Note: the PDK is modified. The flow below ran on ASAP7 with modified .lib files, in which the cells' delays, pin capacitances and power were randomly rescaled. The results are therefore not those of the original ASAP7. The other PDK files (.lef, .gds, wire RC) are unchanged.

$ cat src/rtl/cordic_arbiter.sv
// ---------------------------------------------------------------------------
// cordic_arbiter
//
// Purpose:
//   Lets NUM_REQ requesters share one pipelined CORDIC core. The core has no
//   backpressure and a fixed en->ready latency of LATENCY cycles. At most one
//   request is granted per cycle and registered into the core's input side.
//   The requester ID of every issued op travels through a latency-matched tag
//   pipe, so each core result goes back to the requester that asked for it.
//
// Configuration macro:
//   CORDIC_ARB_FIXED_PRIO_EN - when defined, the grant is fixed priority with
//   the lowest index winning, and the round-robin pointer is removed. When
//   undefined (default), the grant is round-robin starting at rr_ptr.
//
// Ports:
//   clk, rst_n          clock, asynchronous active-low reset
//   arb_en              grant enable; low stops new grants only
//   req_valid/req_ready per-requester handshake (req_ready one-hot or zero)
//   req_mode            packed 2-bit modes, requester i at [2i+1:2i]
//   req_x/req_y/req_z   packed IN_WIDTH operands, requester i at slice i
//   core_en, core_mode, core_x/y/z   registered issue to the core
//   core_ready, core_r, core_a       core result side
//   rsp_valid           one-hot result strobe (registered)
//   rsp_r, rsp_a, rsp_id  result data and originating requester
//   busy                an op is in flight (core_en high or tag pipe non-empty)
//   err                 sticky: core_ready and the last tag stage disagreed
// ---------------------------------------------------------------------------
module cordic_arbiter #(
  parameter int NUM_REQ   = 4,
  parameter int IN_WIDTH  = 16,
  parameter int OUT_WIDTH = 16,
  parameter int LATENCY   = 20,
  localparam int ID_W     = (NUM_REQ > 1) ? $clog2(NUM_REQ) : 1
) (
  input  logic                          clk,
  input  logic                          rst_n,
  input  logic                          arb_en,
  input  logic [NUM_REQ-1:0]            req_valid,
  output logic [NUM_REQ-1:0]            req_ready,
  input  logic [2*NUM_REQ-1:0]          req_mode,
  input  logic [IN_WIDTH*NUM_REQ-1:0]   req_x,
  input  logic [IN_WIDTH*NUM_REQ-1:0]   req_y,
  input  logic [IN_WIDTH*NUM_REQ-1:0]   req_z,
  output logic                          core_en,
  output logic [1:0]                    core_mode,
  output logic [IN_WIDTH-1:0]           core_x,
  output logic [IN_WIDTH-1:0]           core_y,
  output logic [IN_WIDTH-1:0]           core_z,
  input  logic                          core_ready,
  input  logic [OUT_WIDTH-1:0]          core_r,
  input  logic [OUT_WIDTH-1:0]          core_a,
  output logic [NUM_REQ-1:0]            rsp_valid,
  output logic [OUT_WIDTH-1:0]          rsp_r,
  output logic [OUT_WIDTH-1:0]          rsp_a,
  output logic [ID_W-1:0]               rsp_id,
  output logic                          busy,
  output logic                          err
);

  // Grant result: whether someone is selected this cycle and who.
  logic            grant_found;
  logic [ID_W-1:0] grant_id;
  logic            transfer;

  // Operand fields of the selected requester.
  logic [1:0]          sel_mode;
  logic [IN_WIDTH-1:0] sel_x;
  logic [IN_WIDTH-1:0] sel_y;
  logic [IN_WIDTH-1:0] sel_z;

  // ID of the op currently presented to the core.
  logic [ID_W-1:0] issue_id;

  // Tag pipe: one {valid,id} pair per core pipeline stage.
  logic [LATENCY-1:0] tag_valid;
  logic [ID_W-1:0]    tag_id [LATENCY];

  logic               tag_last_valid;
  logic [ID_W-1:0]    tag_last_id;
  logic [NUM_REQ-1:0] tag_last_onehot;

`ifdef CORDIC_ARB_FIXED_PRIO_EN

  // Fixed priority: scan downward so the lowest valid index is the last
  // one written and therefore wins.
  always_comb begin
    grant_found = 1'b0;
    grant_id    = '0;
    for (int i = NUM_REQ - 1; i >= 0; i--) begin
      if (req_valid[i]) begin
        grant_found = 1'b1;
        grant_id    = ID_W'(i);
      end
    end
    if (!arb_en) begin
      grant_found = 1'b0;
    end
  end

`else

  localparam logic [ID_W:0]   NUM_REQ_W = (ID_W + 1)'(NUM_REQ);
  localparam logic [ID_W-1:0] LAST_ID   = ID_W'(NUM_REQ - 1);

  logic [ID_W-1:0] rr_ptr;

  // Round-robin: walk from rr_ptr upward, wrapping at NUM_REQ, and take the
  // first valid requester. The sum is one bit wider so the wrap test is exact
  // for non-power-of-two NUM_REQ.
  always_comb begin
    logic [ID_W:0]   sum;
    logic [ID_W-1:0] idx;
    grant_found = 1'b0;
    grant_id    = '0;
    sum         = '0;
    idx         = '0;
    for (int k = 0; k < NUM_REQ; k++) begin
      sum = {1'b0, rr_ptr} + (ID_W + 1)'(k);
      if (sum >= NUM_REQ_W) begin
        sum = sum - NUM_REQ_W;
      end
      idx = sum[ID_W-1:0];
      if (!grant_found && req_valid[idx]) begin
        grant_found = 1'b1;
        grant_id    = idx;
      end
    end
    if (!arb_en) begin
      grant_found = 1'b0;
    end
  end

  // The pointer moves just past the winner, so a requester that keeps its
  // valid high waits for every other valid requester before winning again.
  always_ff @(posedge clk or negedge rst_n) begin
    if (!rst_n) begin
      rr_ptr <= '0;
    end else if (transfer) begin
      rr_ptr <= (grant_id == LAST_ID) ? '0 : grant_id + 1'b1;
    end
  end

`endif

  // req_ready is also gated by rst_n so nothing looks accepted while the
  // block is held in reset.
  assign transfer = grant_found & rst_n;

  always_comb begin
    req_ready = '0;
    for (int i = 0; i < NUM_REQ; i++) begin
      if (transfer && (grant_id == ID_W'(i))) begin
        req_ready[i] = 1'b1;
      end
    end
  end

  // Operand mux, written as a compare loop so every slice index is constant.
  always_comb begin
    sel_mode = '0;
    sel_x    = '0;
    sel_y    = '0;
    sel_z    = '0;
    for (int i = 0; i < NUM_REQ; i++) begin
      if (grant_id == ID_W'(i)) begin
        sel_mode = req_mode[2*i +: 2];
        sel_x    = req_x[IN_WIDTH*i +: IN_WIDTH];
        sel_y    = req_y[IN_WIDTH*i +: IN_WIDTH];
        sel_z    = req_z[IN_WIDTH*i +: IN_WIDTH];
      end
    end
  end

  // Issue stage: core_en pulses the cycle after a transfer. The operand
  // registers only load on a transfer, so they hold between issues.
  always_ff @(posedge clk or negedge rst_n) begin
    if (!rst_n) begin
      core_en   <= 1'b0;
      core_mode <= '0;
      core_x    <= '0;
      core_y    <= '0;
      core_z    <= '0;
      issue_id  <= '0;
    end else begin
      core_en <= transfer;
      if (transfer) begin
        core_mode <= sel_mode;
        core_x    <= sel_x;
        core_y    <= sel_y;
        core_z    <= sel_z;
        issue_id  <= grant_id;
      end
    end
  end

  // Tag pipe: stage 0 samples core_en in the same edge the core samples it,
  // so the valid bit reaches the last stage exactly when core_ready rises.
  always_ff @(posedge clk or negedge rst_n) begin
    if (!rst_n) begin
      tag_valid <= '0;
      for (int i = 0; i < LATENCY; i++) begin
        tag_id[i] <= '0;
      end
    end else begin
      tag_valid[0] <= core_en;
      tag_id[0]    <= issue_id;
      for (int i = 1; i < LATENCY; i++) begin
        tag_valid[i] <= tag_valid[i-1];
        tag_id[i]    <= tag_id[i-1];
      end
    end
  end

  assign tag_last_valid = tag_valid[LATENCY-1];
  assign tag_last_id    = tag_id[LATENCY-1];

  always_comb begin
    tag_last_onehot = '0;
    for (int i = 0; i < NUM_REQ; i++) begin
      if (tag_last_id == ID_W'(i)) begin
        tag_last_onehot[i] = 1'b1;
      end
    end
  end

  // Response stage: a result is forwarded only when the core and the tag
  // pipe agree. A lone core_ready or a lone tag produces no strobe.
  always_ff @(posedge clk or negedge rst_n) begin
    if (!rst_n) begin
      rsp_valid <= '0;
      rsp_r     <= '0;
      rsp_a     <= '0;
      rsp_id    <= '0;
    end else if (core_ready && tag_last_valid) begin
      rsp_valid <= tag_last_onehot;
      rsp_r     <= core_r;
      rsp_a     <= core_a;
      rsp_id    <= tag_last_id;
    end else begin
      rsp_valid <= '0;
    end
  end

  // Any disagreement between core_ready and the last tag means the LATENCY
  // parameter does not match the core; remember it until reset.
  always_ff @(posedge clk or negedge rst_n) begin
    if (!rst_n) begin
      err <= 1'b0;
    end else if (core_ready != tag_last_valid) begin
      err <= 1'b1;
    end
  end

  assign busy = core_en | (|tag_valid);

endmodule
$ cat config.mk
export PLATFORM = asap7
export DESIGN_NAME = cordic_arbiter
export DESIGN_NICKNAME = d
export VERILOG_FILES = /design/src/rtl/cordic_arbiter.sv
export SDC_FILE = /design/constraint.sdc
export NUM_CORES = 1
export LEC_CHECK = 0
export ABC_AREA = 1
export BUFFER_PORTS_ARGS = -buffer_cell BUFx2_ASAP7_75t_R
export CORE_AREA = 1 1 19.8 16.3
export CORNER = WC
export DETAILED_ROUTE_END_ITERATION = 10
export DIE_AREA = 0 0 20.8 17.3
export PLACE_DENSITY_LB_ADDON = 0.25
export SETUP_SLACK_MARGIN = 30.0
export SLEW_MARGIN = 20
export SYNTH_ARGS = -nofsm -noshare
export SYNTH_HDL_FRONTEND = slang
export SYNTH_SLANG_ARGS = --single-unit
export WC_NLDM_LIB_FILES = /design/modified/asap7sc7p5t_AO_RVT_SS_nldm_211120.lib /design/modified/asap7sc7p5t_INVBUF_RVT_SS_nldm_220122.lib /design/modified/asap7sc7p5t_OA_RVT_SS_nldm_211120.lib /design/modified/asap7sc7p5t_SIMPLE_RVT_SS_nldm_211120.lib /design/modified/asap7sc7p5t_SEQ_RVT_SS_nldm_220123.lib
$ cat constraint.sdc
# times in ps, capacitances in fF
create_clock -name clk -period 2010 [get_ports clk]
set_clock_uncertainty 10 [all_clocks]
set_input_delay 502.5 -clock clk [delete_from_list [all_inputs] [get_ports clk]]
set_output_delay 502.5 -clock clk [all_outputs]
set_load 1 [all_outputs]
$ cat asap7_excerpts/config.mk
# From asap7/config.mk (excerpt)
# A value set with ?= is a default, which the design's own settings replace.
export DONT_USE_CELLS          = *x1p*_ASAP7* *xp*_ASAP7*
export DONT_USE_CELLS          += SDF* ICG*
export PLACE_DENSITY ?= 0.60
export MIN_ROUTING_LAYER       ?= M2
export MIN_CLK_ROUTING_LAYER   ?= M4
export MAX_ROUTING_LAYER       ?= M7
$ cat asap7_excerpts/tech.lef
# From asap7/lef/asap7_tech_1x_201209.lef (excerpt)
LAYER M1
  TYPE ROUTING ;
  DIRECTION VERTICAL ;
  PITCH 0.036 ;
  WIDTH 0.018 ;
END M1
LAYER M2
  TYPE ROUTING ;
  DIRECTION HORIZONTAL ;
  WIDTH 0.018 ;
  PITCH 0.045 0.036 ;
END M2
LAYER M3
  TYPE ROUTING ;
  DIRECTION VERTICAL ;
  PITCH 0.036 ;
  WIDTH 0.018 ;
END M3
LAYER M4
  TYPE ROUTING ;
  DIRECTION HORIZONTAL ;
  PITCH 0.048 ;
  WIDTH 0.024 ;
END M4
LAYER M5
  TYPE ROUTING ;
  DIRECTION VERTICAL ;
  PITCH 0.048 ;
  WIDTH 0.024 ;
END M5
LAYER M6
  TYPE ROUTING ;
  DIRECTION HORIZONTAL ;
  PITCH 0.064 ;
  WIDTH 0.032 ;
END M6
LAYER M7
  TYPE ROUTING ;
  DIRECTION VERTICAL ;
  PITCH 0.064 ;
  WIDTH 0.032 ;
  TYPE ROUTING ;
  DIRECTION VERTICAL ;
END M7
# From asap7/lef/asap7sc7p5t_28_R_1x_220121a.lef (excerpt)
SITE asap7sc7p5t
  CLASS CORE ;
  SIZE 0.054 BY 0.270 ;
END asap7sc7p5t
$ cat asap7_excerpts/setRC.tcl
# From asap7/setRC.tcl (excerpt)
# Resistance in kohm and capacitance in fF, per um of wire. Final timing uses extracted values instead.
set_layer_rc -layer M2 -resistance 4.62311E-02 -capacitance 1.84542E-01
set_layer_rc -layer M3 -resistance 3.63251E-02 -capacitance 1.53955E-01
set_layer_rc -layer M4 -resistance 2.03083E-02 -capacitance 1.89434E-01
set_layer_rc -layer M5 -resistance 1.93005E-02 -capacitance 1.71593E-01
set_layer_rc -layer M6 -resistance 1.18619E-02 -capacitance 1.76146E-01
set_layer_rc -layer M7 -resistance 1.25311E-02 -capacitance 1.47030E-01
set_wire_rc -signal -resistance 3.23151E-02 -capacitance 1.73323E-01
set_wire_rc -clock -resistance 5.13971E-02 -capacitance 1.44549E-01
$ cat asap7_excerpts/modified/cells.lib
/* modified .lib: these are not the original PDK's values */
/* Excerpt of the modified library that the flow read. It holds, for a selection of cell families,
   the type with the most total area after synthesis. It also covers part of the worst setup path
   after synthesis. Some of that path's arcs have their delay table, with only the index points near
   the path's slews and loads. Further tables are examples, with their first few index points only.
   All files have the units and conditions of the first. Other cells, attributes and tables are
   omitted. */
/* /design/modified/asap7sc7p5t_AO_RVT_SS_nldm_211120.lib (modified) */
library (asap7sc7p5t_AO_RVT_SS_nldm_211120) {
  delay_model : table_lookup;
  capacitive_load_unit (1,ff);
  leakage_power_unit : "1pW";
  time_unit : "1ps";
  voltage_unit : "1V";
  nom_voltage : 0.63;
  lu_table_template (delay_template_7x7_x1) {
    variable_1 : input_net_transition;
    variable_2 : total_output_net_capacitance;
  }
  cell (AO21x1_ASAP7_75t_R) {
    area : 0.08748;
    leakage_power () {
      value : 1420.06;
    }
    pin (Y) {
      direction : output;
      function : "(A1 * A2) + (B)";
      timing () {
        related_pin : "A1";
        timing_sense : positive_unate;
        timing_type : combinational;
        cell_rise (delay_template_7x7_x1) {
          index_1 ("5, 10, 20");
          index_2 ("0.72, 1.44");
          values ( \
            "24.2851, 29.4528", \
            "25.5278, 30.6986", \
            "27.9315, 33.0685" \
          );
        }
      }
    }
    pin (A1) {
      direction : input;
      capacitance : 0.601972;
      rise_capacitance : 0.601972;
      fall_capacitance : 0.59326;
    }
    pin (A2) {
      direction : input;
      capacitance : 0.618055;
      rise_capacitance : 0.617776;
      fall_capacitance : 0.618055;
    }
    pin (B) {
      direction : input;
      capacitance : 0.619095;
      rise_capacitance : 0.614649;
      fall_capacitance : 0.619095;
    }
  }
}
/* /design/modified/asap7sc7p5t_INVBUF_RVT_SS_nldm_220122.lib (modified) */
library (asap7sc7p5t_INVBUF_RVT_SS_nldm_211120) {
  lu_table_template (delay_template_7x7_x1) {
    variable_1 : input_net_transition;
    variable_2 : total_output_net_capacitance;
  }
  power_lut_template (power_template_7x7_x1) {
    variable_1 : input_transition_time;
    variable_2 : total_output_net_capacitance;
  }
  cell (BUFx3_ASAP7_75t_R) {
    area : 0.08748;
    leakage_power () {
      value : 2942;
    }
    pin (Y) {
      direction : output;
      function : "A";
      timing () {
        related_pin : "A";
        timing_sense : positive_unate;
        timing_type : combinational;
        cell_rise (delay_template_7x7_x1) {
          index_1 ("40, 80");
          index_2 ("5.76, 11.52, 23.04");
          values ( \
            "54.4771, 70.0238, 100.583", \
            "66.8185, 82.484, 112.934" \
          );
        }
      }
    }
    pin (A) {
      direction : input;
      capacitance : 0.693494;
      rise_capacitance : 0.693434;
      fall_capacitance : 0.693494;
    }
  }
  cell (INVx1_ASAP7_75t_R) {
    area : 0.04374;
    leakage_power () {
      value : 742.516;
    }
    pin (Y) {
      direction : output;
      function : "!A";
      timing () {
        related_pin : "A";
        timing_sense : negative_unate;
        timing_type : combinational;
        cell_rise (delay_template_7x7_x1) {
          index_1 ("10, 20, 40");
          index_2 ("0.72, 1.44");
          values ( \
            "17.2071, 24.1449", \
            "22.3587, 29.4423", \
            "29.6465, 39.4345" \
          );
        }
        cell_fall (delay_template_7x7_x1) {
          index_1 ("40, 80");
          index_2 ("0.72, 1.44");
          values ( \
            "26.4055, 34.5942", \
            "35.6102, 47.4147" \
          );
        }
      }
      internal_power () {
        related_pin : "A";
        rise_power (power_template_7x7_x1) {
          index_1 ("5, 10, 20");
          index_2 ("0.72, 1.44, 2.88");
          values ( \
            "0.116013, 0.117804, 0.119077", \
            "0.112696, 0.115249, 0.11675", \
            "0.108896, 0.110661, 0.112542" \
          );
        }
      }
    }
    pin (A) {
      direction : input;
      capacitance : 0.665581;
      rise_capacitance : 0.665581;
      fall_capacitance : 0.664829;
    }
  }
}
/* /design/modified/asap7sc7p5t_OA_RVT_SS_nldm_211120.lib (modified) */
library (asap7sc7p5t_OA_RVT_SS_nldm_211120) {
  lu_table_template (delay_template_7x7_x1) {
    variable_1 : input_net_transition;
    variable_2 : total_output_net_capacitance;
  }
  power_lut_template (power_template_7x7_x1) {
    variable_1 : input_transition_time;
    variable_2 : total_output_net_capacitance;
  }
  cell (OAI21x1_ASAP7_75t_R) {
    area : 0.11664;
    pin (Y) {
      direction : output;
      function : "(!A1 * !A2) + (!B)";
      timing () {
        related_pin : "A1";
        timing_sense : negative_unate;
        timing_type : combinational;
        cell_rise (delay_template_7x7_x1) {
          index_1 ("10, 20, 40");
          index_2 ("1.44, 2.88");
          values ( \
            "22.4475, 32.279", \
            "25.6669, 35.5165", \
            "32.2553, 41.9987" \
          );
        }
      }
    }
    pin (A1) {
      direction : input;
      capacitance : 0.843157;
      rise_capacitance : 0.843157;
      fall_capacitance : 0.835154;
    }
    pin (A2) {
      direction : input;
      capacitance : 0.716981;
      rise_capacitance : 0.716981;
      fall_capacitance : 0.715449;
    }
    pin (B) {
      direction : input;
      capacitance : 0.957399;
      rise_capacitance : 0.956645;
      fall_capacitance : 0.957399;
    }
  }
  cell (OAI22x1_ASAP7_75t_R) {
    area : 0.1458;
    leakage_power () {
      value : 1758.66;
    }
    pin (Y) {
      direction : output;
      function : "(!A1 * !A2) + (!B1 * !B2)";
      internal_power () {
        related_pin : "B2";
        when : "(!A1 * A2 * !B1)";
        rise_power (power_template_7x7_x1) {
          index_1 ("5, 10");
          index_2 ("0.72, 1.44");
          values ( \
            "0.527581, 0.529253", \
            "0.521148, 0.522003" \
          );
        }
      }
    }
    pin (A1) {
      direction : input;
      capacitance : 0.808826;
      rise_capacitance : 0.802368;
      fall_capacitance : 0.808826;
    }
    pin (A2) {
      direction : input;
      capacitance : 0.922328;
      rise_capacitance : 0.922328;
      fall_capacitance : 0.92068;
    }
    pin (B1) {
      direction : input;
      capacitance : 0.738143;
      rise_capacitance : 0.738143;
      fall_capacitance : 0.736086;
    }
    pin (B2) {
      direction : input;
      capacitance : 0.851545;
      rise_capacitance : 0.851545;
      fall_capacitance : 0.842493;
    }
  }
}
/* /design/modified/asap7sc7p5t_SIMPLE_RVT_SS_nldm_211120.lib (modified) */
library (asap7sc7p5t_SIMPLE_RVT_SS_nldm_211120) {
  lu_table_template (delay_template_7x7_x1) {
    variable_1 : input_net_transition;
    variable_2 : total_output_net_capacitance;
  }
  cell (AND3x1_ASAP7_75t_R) {
    area : 0.08748;
    leakage_power () {
      value : 1085.62;
    }
    pin (Y) {
      direction : output;
      function : "(A * B * C)";
      timing () {
        related_pin : "A";
        timing_sense : positive_unate;
        timing_type : combinational;
        cell_rise (delay_template_7x7_x1) {
          index_1 ("5, 10");
          index_2 ("0.72, 1.44");
          values ( \
            "37.2174, 43.9878", \
            "38.6223, 45.3528" \
          );
        }
      }
    }
    pin (A) {
      direction : input;
      capacitance : 0.559641;
      rise_capacitance : 0.557987;
      fall_capacitance : 0.559641;
    }
    pin (B) {
      direction : input;
      capacitance : 0.521356;
      rise_capacitance : 0.521356;
      fall_capacitance : 0.512024;
    }
    pin (C) {
      direction : input;
      capacitance : 0.52055;
      rise_capacitance : 0.52055;
      fall_capacitance : 0.509415;
    }
  }
  cell (NAND2x1_ASAP7_75t_R) {
    area : 0.08748;
    pin (Y) {
      direction : output;
      function : "(!A) + (!B)";
      timing () {
        related_pin : "B";
        timing_sense : negative_unate;
        timing_type : combinational;
        cell_rise (delay_template_7x7_x1) {
          index_1 ("5, 10");
          index_2 ("1.44, 2.88, 5.76");
          values ( \
            "20.5519, 31.7609, 53.8124", \
            "22.5068, 33.7519, 55.8637" \
          );
        }
      }
    }
    pin (A) {
      direction : input;
      capacitance : 0.767666;
      rise_capacitance : 0.767666;
      fall_capacitance : 0.740709;
    }
    pin (B) {
      direction : input;
      capacitance : 0.767289;
      rise_capacitance : 0.767212;
      fall_capacitance : 0.767289;
    }
  }
  cell (NAND2x2_ASAP7_75t_R) {
    area : 0.1458;
    leakage_power () {
      value : 1121.88;
    }
    pin (Y) {
      direction : output;
      function : "(!A) + (!B)";
      timing () {
        related_pin : "B";
        timing_sense : negative_unate;
        timing_type : combinational;
        cell_fall (delay_template_7x7_x1) {
          index_1 ("20, 40, 80");
          index_2 ("2.88, 5.76, 11.52");
          values ( \
            "20.8235, 28.4427, 43.4595", \
            "27.2053, 36.5848, 51.9193", \
            "35.4595, 48.2909, 67.6383" \
          );
        }
      }
    }
    pin (A) {
      direction : input;
      capacitance : 1.48671;
      rise_capacitance : 1.48671;
      fall_capacitance : 1.43617;
    }
    pin (B) {
      direction : input;
      capacitance : 1.58609;
      rise_capacitance : 1.58609;
      fall_capacitance : 1.58417;
    }
  }
  cell (NOR2x1_ASAP7_75t_R) {
    area : 0.08748;
    leakage_power () {
      value : 1311.95;
    }
    pin (Y) {
      direction : output;
      function : "(!A * !B)";
      timing () {
        related_pin : "B";
        timing_sense : negative_unate;
        timing_type : combinational;
        cell_fall (delay_template_7x7_x1) {
          index_1 ("20, 40, 80");
          index_2 ("0.72, 1.44, 2.88");
          values ( \
            "16.3869, 20.4379, 27.9928", \
            "21.8336, 27.3498, 35.9655", \
            "29.5675, 37.3339, 49.1573" \
          );
        }
      }
    }
    pin (A) {
      direction : input;
      capacitance : 1.15645;
      rise_capacitance : 1.1231;
      fall_capacitance : 1.15645;
    }
    pin (B) {
      direction : input;
      capacitance : 1.17545;
      rise_capacitance : 1.17545;
      fall_capacitance : 1.17334;
    }
  }
  cell (OR4x1_ASAP7_75t_R) {
    area : 0.10206;
    leakage_power () {
      value : 681.747;
    }
    pin (Y) {
      direction : output;
      function : "(A) + (B) + (C) + (D)";
      timing () {
        related_pin : "A";
        timing_sense : positive_unate;
        timing_type : combinational;
        cell_rise (delay_template_7x7_x1) {
          index_1 ("5, 10");
          index_2 ("0.72, 1.44");
          values ( \
            "20.8799, 26.1654", \
            "22.9096, 28.1961" \
          );
        }
      }
    }
    pin (A) {
      direction : input;
      capacitance : 0.548448;
      rise_capacitance : 0.548448;
      fall_capacitance : 0.545658;
    }
    pin (B) {
      direction : input;
      capacitance : 0.504781;
      rise_capacitance : 0.498446;
      fall_capacitance : 0.504781;
    }
    pin (C) {
      direction : input;
      capacitance : 0.500794;
      rise_capacitance : 0.492968;
      fall_capacitance : 0.500794;
    }
    pin (D) {
      direction : input;
      capacitance : 0.519697;
      rise_capacitance : 0.510138;
      fall_capacitance : 0.519697;
    }
  }
  cell (TIEHIx1_ASAP7_75t_R) {
    area : 0.04374;
    leakage_power () {
      value : 1.00438;
    }
    pin (H) {
      direction : output;
      function : "1";
    }
  }
  cell (XNOR2x1_ASAP7_75t_R) {
    area : 0.17496;
    leakage_power () {
      value : 3788.94;
    }
    pin (Y) {
      direction : output;
      function : "(A * B) + (!A * !B)";
      timing () {
        related_pin : "A";
        timing_sense : positive_unate;
        timing_type : combinational;
        when : "B";
        cell_rise (delay_template_7x7_x1) {
          index_1 ("5, 10, 20");
          index_2 ("0.72, 1.44");
          values ( \
            "23.8548, 26.7291", \
            "25.0674, 27.875", \
            "27.969, 30.6731" \
          );
        }
      }
    }
    pin (A) {
      direction : input;
      capacitance : 1.69958;
      rise_capacitance : 1.685;
      fall_capacitance : 1.69958;
    }
    pin (B) {
      direction : input;
      capacitance : 1.71034;
      rise_capacitance : 1.70332;
      fall_capacitance : 1.71034;
    }
  }
}
/* /design/modified/asap7sc7p5t_SEQ_RVT_SS_nldm_220123.lib (modified) */
library (asap7sc7p5t_SEQ_RVT_SS_nldm_220123) {
  lu_table_template (delay_template_7x7) {
    variable_1 : input_net_transition;
    variable_2 : total_output_net_capacitance;
  }
  power_lut_template (passive_power_template_7x1) {
    variable_1 : input_transition_time;
  }
  cell (DFFASRHQNx1_ASAP7_75t_R) {
    area : 0.37908;
    leakage_power () {
      value : 2402.63;
    }
    pin (QN) {
      direction : output;
      function : "IQN";
      timing () {
        related_pin : "CLK";
        timing_sense : non_unate;
        timing_type : rising_edge;
        cell_rise (delay_template_7x7) {
          index_1 ("5, 10, 20");
          index_2 ("0.72, 1.44");
          values ( \
            "69.3782, 76.8585", \
            "71.0729, 78.5667", \
            "74.4937, 81.9947" \
          );
        }
      }
    }
    pin (CLK) {
      direction : input;
      capacitance : 0.499079;
      rise_capacitance : 0.499079;
      fall_capacitance : 0.498405;
      internal_power () {
        when : "(!D * !RESETN * !SETN * !QN)";
        rise_power (passive_power_template_7x1) {
          index_1 ("5, 10");
          values ( \
            "0.316279, 0.313937" \
          );
        }
      }
    }
    pin (D) {
      direction : input;
      capacitance : 0.606983;
      rise_capacitance : 0.606983;
      fall_capacitance : 0.599947;
    }
    pin (RESETN) {
      direction : input;
      capacitance : 0.809629;
      rise_capacitance : 0.809629;
      fall_capacitance : 0.806226;
    }
    pin (SETN) {
      direction : input;
      capacitance : 1.18037;
      rise_capacitance : 1.18037;
      fall_capacitance : 1.17978;
    }
    ff (IQN,IQNN) {
      clear : "!SETN";
      clocked_on : "CLK";
      next_state : "!D";
      preset : "!RESETN";
    }
  }
}
# results with the modified .lib
# Word level (Yosys, flattened, before mapping)
# Index checks and enable logic that the tools add are counted.
[totals]
ff_bits = 154
inputBits = 240
word_cells = 119
[classes]
n_lt_le_gt_ge = 8
n_mux = 47
n_bitwise = 2
add_sub_neg = 8
n_eq_ne = 7
n_reduce_logical = 14
[op_table]
columns = ["operator", "n"]
rows = [
  ["two-way mux 16 bit", 12],
  ["two-way mux 2 bit", 13],
  ["OR reduction 20 bit", 1],
  ["two-way mux 1 bit", 17],
  ["< comparator 2 x 3 -> 1 bit, second input constant", 4],
  [">= comparator 3 bit, second input constant", 3],
  ["binary-select mux 1 bit (select 2 bit)", 4],
  ["equality test 2 bit, second input constant", 4],
  ["logical AND 1 bit", 8],
  ["subtractor 2 x 1 -> 2 bit, second input constant", 4],
  ["adder 2 x 2 -> 3 bit, second input constant", 2],
  ["equality test 2 x 1 -> 1 bit, second input constant", 2],
  ["zero test 2 bit", 2],
  ["two-way mux 4 bit", 1],
  ["adder 2 x 1 -> 3 bit, second input constant", 1],
  [">= comparator 2 x 3 -> 1 bit, second input constant", 1],
  ["zero test 1 bit", 3],
  ["adder 2 x 1 -> 2 bit, second input constant", 1],
  ["bitwise AND 1 bit", 1],
  ["inequality test 1 bit", 1],
  ["OR 1 bit", 1],
]

# Depth between registers and ports, before layout
[depth]
depth_word = 19
ltp_mapped = 13

# Worst setup path after synthesis
# OpenSTA, ideal clock, no wires.
[synth_path]
path_kind = "input to output"
start = "in req_valid[3]"
end = "out req_ready[0]"
stages = 11
n_path_buf = 1
path_slack_ps = 609.2
arrival_time_ps = 888.3
path_cell_list = "NAND2x1 INVx1 OAI21x1 NAND2x2 NOR2x2 NOR2x1 INVx1 OAI21x1 NAND2x2 BUFx3 NOR2x1"
[synth_via]
elab_chain_len = 16
elab_cells_between_ends = 27
classes_between = "mux: 18; bitwise: 1; reduce/logical: 8"
[synth_rtl]
columns = ["item", "line", "source"]
rows = [
  ["start: declaration", "39", "input logic [NUM_REQ-1:0] req_valid,"],
  ["binary-select mux 1 bit (select 2 bit)", "124", "if (!grant_found && req_valid[idx]) begin"],
  ["two-way mux 1 bit (implied by the code)", "124", ""],
  ["two-way mux 1 bit", "124", ""],
  ["zero test 1 bit", "124", ""],
  ["logical AND 1 bit", "124", ""],
  ["two-way mux 1 bit", "124", ""],
  ["zero test 1 bit", "124", ""],
  ["logical AND 1 bit", "124", ""],
  ["two-way mux 1 bit", "124", ""],
  ["zero test 1 bit", "124", ""],
  ["logical AND 1 bit", "124", ""],
  ["two-way mux 1 bit", "124", ""],
  ["two-way mux 1 bit", "129", "if (!arb_en) begin"],
  ["bitwise AND 1 bit", "148", "assign transfer = grant_found & rst_n;"],
  ["logical AND 1 bit *", "153", "if (transfer && (grant_id == ID_W'(i))) begin"],
  ["two-way mux 1 bit *", "153", ""],
  ["end: declaration", "40", "output logic [NUM_REQ-1:0] req_ready,"],
]
# Every way passes the cells marked *; elsewhere a longest branch is shown, timed or not. The select of a mux whose other input is x is not followed.

# Worst setup path in the final report
[layout_path]
start = "in req_valid[2]"
end = "out req_ready[1]"
# Same word-level chain as after synthesis.

# The excerpt's cells in the synthesized netlist
[synth_cells_by_type]
columns = ["cell", "n", "area_um2"]
rows = [
  ["DFFASRHQNx1", 154, 58.378],
  ["INVx1", 362, 15.834],
  ["OAI22x1", 100, 14.580],
  ["NAND2x2", 57, 8.311],
  ["OAI21x1", 61, 7.115],
  ["NAND2x1", 58, 5.074],
  ["AND3x1", 38, 3.324],
  ["AO21x1", 37, 3.237],
  ["BUFx3", 15, 1.312],
  ["NOR2x1", 13, 1.137],
  ["OR4x1", 3, 0.306],
  ["XNOR2x1", 1, 0.175],
  ["TIEHIx1", 1, 0.044],
  ["other types (20)", 54, 6.794],
  ["all cells", 954, 125.621],
]

# Slew, load and delay along the worst setup path after synthesis
# OpenSTA, ideal clock, no wires.
[synth_launch]
path_kind = "input to output"
input_arrival_ps = 502.5
[synth_path_arcs]
columns = ["cell", "arc", "edges", "in_slew_ps", "output_load_fF", "arc_delay_ps"]
rows = [
  ["NAND2x1", "B->Y", "fall->rise", 0.0, 1.62, 20.0],
  ["INVx1", "A->Y", "rise->fall", 61.5, 0.84, 33.0],
  ["OAI21x1", "A1->Y", "fall->rise", 34.4, 2.85, 40.0],
  ["NAND2x2", "B->Y", "rise->fall", 57.9, 2.99, 31.3],
  ["NOR2x2", "B->Y", "fall->rise", 35.3, 4.22, 32.2],
  ["NOR2x1", "B->Y", "rise->fall", 44.2, 1.91, 31.3],
  ["INVx1", "A->Y", "fall->rise", 36.0, 0.96, 31.2],
  ["OAI21x1", "B->Y", "rise->fall", 36.4, 2.39, 31.0],
  ["NAND2x2", "A->Y", "fall->rise", 36.4, 4.27, 42.5],
  ["BUFx3", "A->Y", "rise->rise", 53.3, 8.40, 65.7],
  ["NOR2x1", "B->Y", "rise->fall", 56.9, 1.00, 27.6],
]
[synth_capture]
arrival_time_ps = 888.3
t_required_ps = 1497.5
path_slack_ps = 609.2

# results with the modified .lib
==> results.json <==
{
  "syn-instance-count": 954,
  "die_width_um": 20.8,
  "drt_iter0_drc": 197,
  "synth.cell_area_um2": 126,
  "final_ws_setup_ps": 398,
  "placed_cell_area_um2": 156,
  "hold_path_class": "register to register",
  "syn_area_per_cell_um2": 0.132,
  "maxSlewViolCount": 0,
  "drt_wl_total_mm": 2.88,
  "timing.reg2reg.worst_path_depth": 10,
  "grt-ovfl-total": 0,
  "report.final.hold_viol_count": 0,
  "cp.buffers_inverters": 4,
  "layout_common_cells": "INVx1 (360), BUFx2 (339), DFFASRHQNx1 (154), TIEHIx1 (154), OAI22x1 (100)",
  "wl_per_cell_um": 1.85,
  "regToRegStartpoint": "rr_ptr[0]",
  "p_leak_nw": 1220,
  "p_total_mw": 0.529,
  "clk_pin_slew_ps": 37,
  "finish.cell_count_without_fillers": 1557,
  "place_worst_setup_slack_ps": 403,
  "worst_slew_pin_slew_ps": 238,
  "seq_area_frac_synth": 0.465,
  "fp-row-count": 56,
  "crit_path_end_kind": "output pin",
  "grt_max_degree": 57,
  "most_frequent_standard_cell_in_the_layout_excluding_fill_and_tap_cells": "INVx1",
  "crit_chain": "BUFx2, NAND2x1, OAI21x1, NOR2x2, AND2x2, INVx2, AND3x4, INVx5, NOR2x1, BUFx2",
  "cpMaxStageDelayCell": "INVx5",
  "critical_path.max_stage_delay_ps": 140,
  "crit_top_cell": "BUFx2",
  "die_h_um": 17.3,
  "grt_pass1_vias": 8959,
  "initial_core_util": 0.443,
  "max_freq_ghz": 0.620,
  "postSynthRegisterBits": 154,
  "worst-r2r-setup-slack_ps": 1042,
  "synth.yosys.warnings": 1,
  "rsz0062_at_grt": "false",
  "die_area_um2": 360,
  "placed_cells_incl_taps": 1523,
  "core_area_um2": 283,
  "rr_endpoint": "core_y[15]",
  "max_cap_viol_count": 0,
  "timing.hold.worst.start": "tag_id[16]",
  "required_ps": 1498,
  "numClockSinks": 154,
  "hold_depth": 1,
  "finalCriticalPeriod_ps": 1612,
  "hold_path_end": "tag_id[14]",
  "critical_path.top_delay_family": "simple AND/OR/NAND/NOR gates",
  "grt_first_pass_wirelength_mm": 4.55,
  "post-cts-setup-buffer-count": 0,
  "drt.antenna.violating_nets": 0,
  "detail_route.first_pass.iterations": 3,
  "detailroute.via_count": 9369,
  "route.detailed.vias_per_inst": 6.02,
  "yosys.cell_types.count": 33,
  "yosys.area.top_type_share": 0.465,
  "gr-usage-all-layers": 0.0990,
  "run_status": "completed",
  "max_rail_drop_vdd_v": 0.00146,
  "io-pin-count": 335,
  "timing.max_slew.rel_slack": 0.255,
  "top_fanout_value_on_the_critical_path": 37,
  "tritoncts": "built",
  "place_congestion": 0.562,
  "post_synth_main_area_contributors": "DFFASRHQNx1 (46%), INVx1 (13%), OAI22x1 (12%)",
  "critical_path_arrival_ps": 1099,
  "synth_top_area_cell": "DFFASRHQNx1",
  "finalSetupViolations": 0,
  "detailed_place_hpwl_mm": 2.27,
  "fin_tns_setup_ps": 0,
  "timing.setup.critical_path_class": "input port to output pin",
  "n_antenna_cell": 0,
  "fraction_of_final_layout_cells_sized_beyond_drive_strength_1": 0.315,
  "cts_repair_resize_count": 0,
  "final.period_utilization": 0.802,
  "finish.net_count": 1672,
  "num-fill-cells": 1602,
  "htree_levels": 4,
  "layout.area.seq_um2": 58.4,
  "cts_hold_buffers": 0,
  "numCtsBuffers": 17,
  "multi_input_area_um2": 46.0,
  "critPathLaunchType": "input port",
  "layout.cell_area.non_filler_um2": 164,
  "powerDensity_nw_per_um2": 3230,
  "flow.area_growth_from_synthesis_pct": 30.2,
  "cts-root-buf": "BUFx4",
  "max-clock-path-buffers": 2,
  "number_of_input_and_output_port_buffers_inserted": 334,
  "route.detailed.drc": 0,
  "worstSkewPairLatency_ps": 172
}
routing by layer:
metal  vias to the layer above  track usage  routed length (um)
M1                        3619            -                   -
M2                        4869        0.220                1060
M3                         658        0.180                1280
M4                         223       0.0510                 349
M5                           0       0.0411                 194
M6                           0            0                   0
M7                           -            0                   0
worst reg2reg max path: cells and delay by family, from the launching register on:
kind	cells	stage delay (ps)
AOI/OAI and AO/OA	1	52
buffers and inverters	3	337
DFF	1	171
and+or+nand+nor	6	362
logic make-up (layout without fill, tap and decap cells):
family / count (synthesis) / count (layout) / share of synthesized area
buf+inv: 410 / 748 / 0.169
compound gates: 202 / 202 / 0.202
simple gates: 185 / 185 / 0.161
flops: 154 / 154 / 0.465
xor+xnor: 2 / 2 / 0.00279
other cells: 1 / 154 / 0.000348
area by class of cell:
type | count | share of cell area
Sequential cell | 154 | 0.357
Multi-Input combinational cell | 389 | 0.281
Timing Repair Buffer | 349 | 0.159
Inverter | 367 | 0.0993
Tie cell | 154 | 0.0412
Clock buffer | 18 | 0.0218
Clock inverter | 14 | 0.0206
Tap cell | 112 | 0.0200
where the power goes:
group | switching [mW] | internal (mW)
clock | 0.0373 | 0.0437
sequential | 0.0106 | 0.151
combinational | 0.135 | 0.149
cells in the mapped netlist:
library cell,count
INVx3,1
INVx4,2
AO21x1,37
OR4x1,3
XOR2x1,1
OAI22x1,100
AOI21x1,3
BUFx5,1
DFFASRHQNx1,154
AND3x1,38
INVx1,362
BUFx12,2
BUFx3,15
BUFx2,14
AND4x1,1
AND2x2,4
NAND2x2,57
NAND3x1,3
BUFx6f,7
NOR2x2,2
OR3x1,2
NOR2x1,13
OA21x2,1
AND4x2,1
OR5x1,1
NAND2x1,58
OAI21x1,61
BUFx12f,4
TIEHIx1,1
NAND3x2,1
INVx2,2
AND3x4,1
XNOR2x1,1
metrics by stage:
stage / hold WS (ps) / utilization
floorplan: 61.2 / -
global placement: 61.5 / 0.552
detailed placement: 61.8 / 0.552
CTS: 51.8 / 0.576
global route: 53.5 / 0.577
finish: 49.9 / 0.577
registers in the layout, summed over array words and instances (netlist names), 4 cells and up:
signal	cells
core_y	16
rsp_a	16
core_x	16
tag_id	38
rsp_r	16
rsp_valid	4
core_z	16
tag_valid	20
worst max path at each step:
stage                      start      endpoint  cells after the start
finish              req_valid[2]  req_ready[1]                     10
global route        req_valid[2]  req_ready[1]                     10
CTS                 req_valid[2]  req_ready[2]                     10
detailed placement  req_valid[2]  req_ready[1]                     10
global placement    req_valid[2]  req_ready[2]                     10
floorplan           req_valid[3]  req_ready[0]                     11
(Power assumes the default switching activity.)
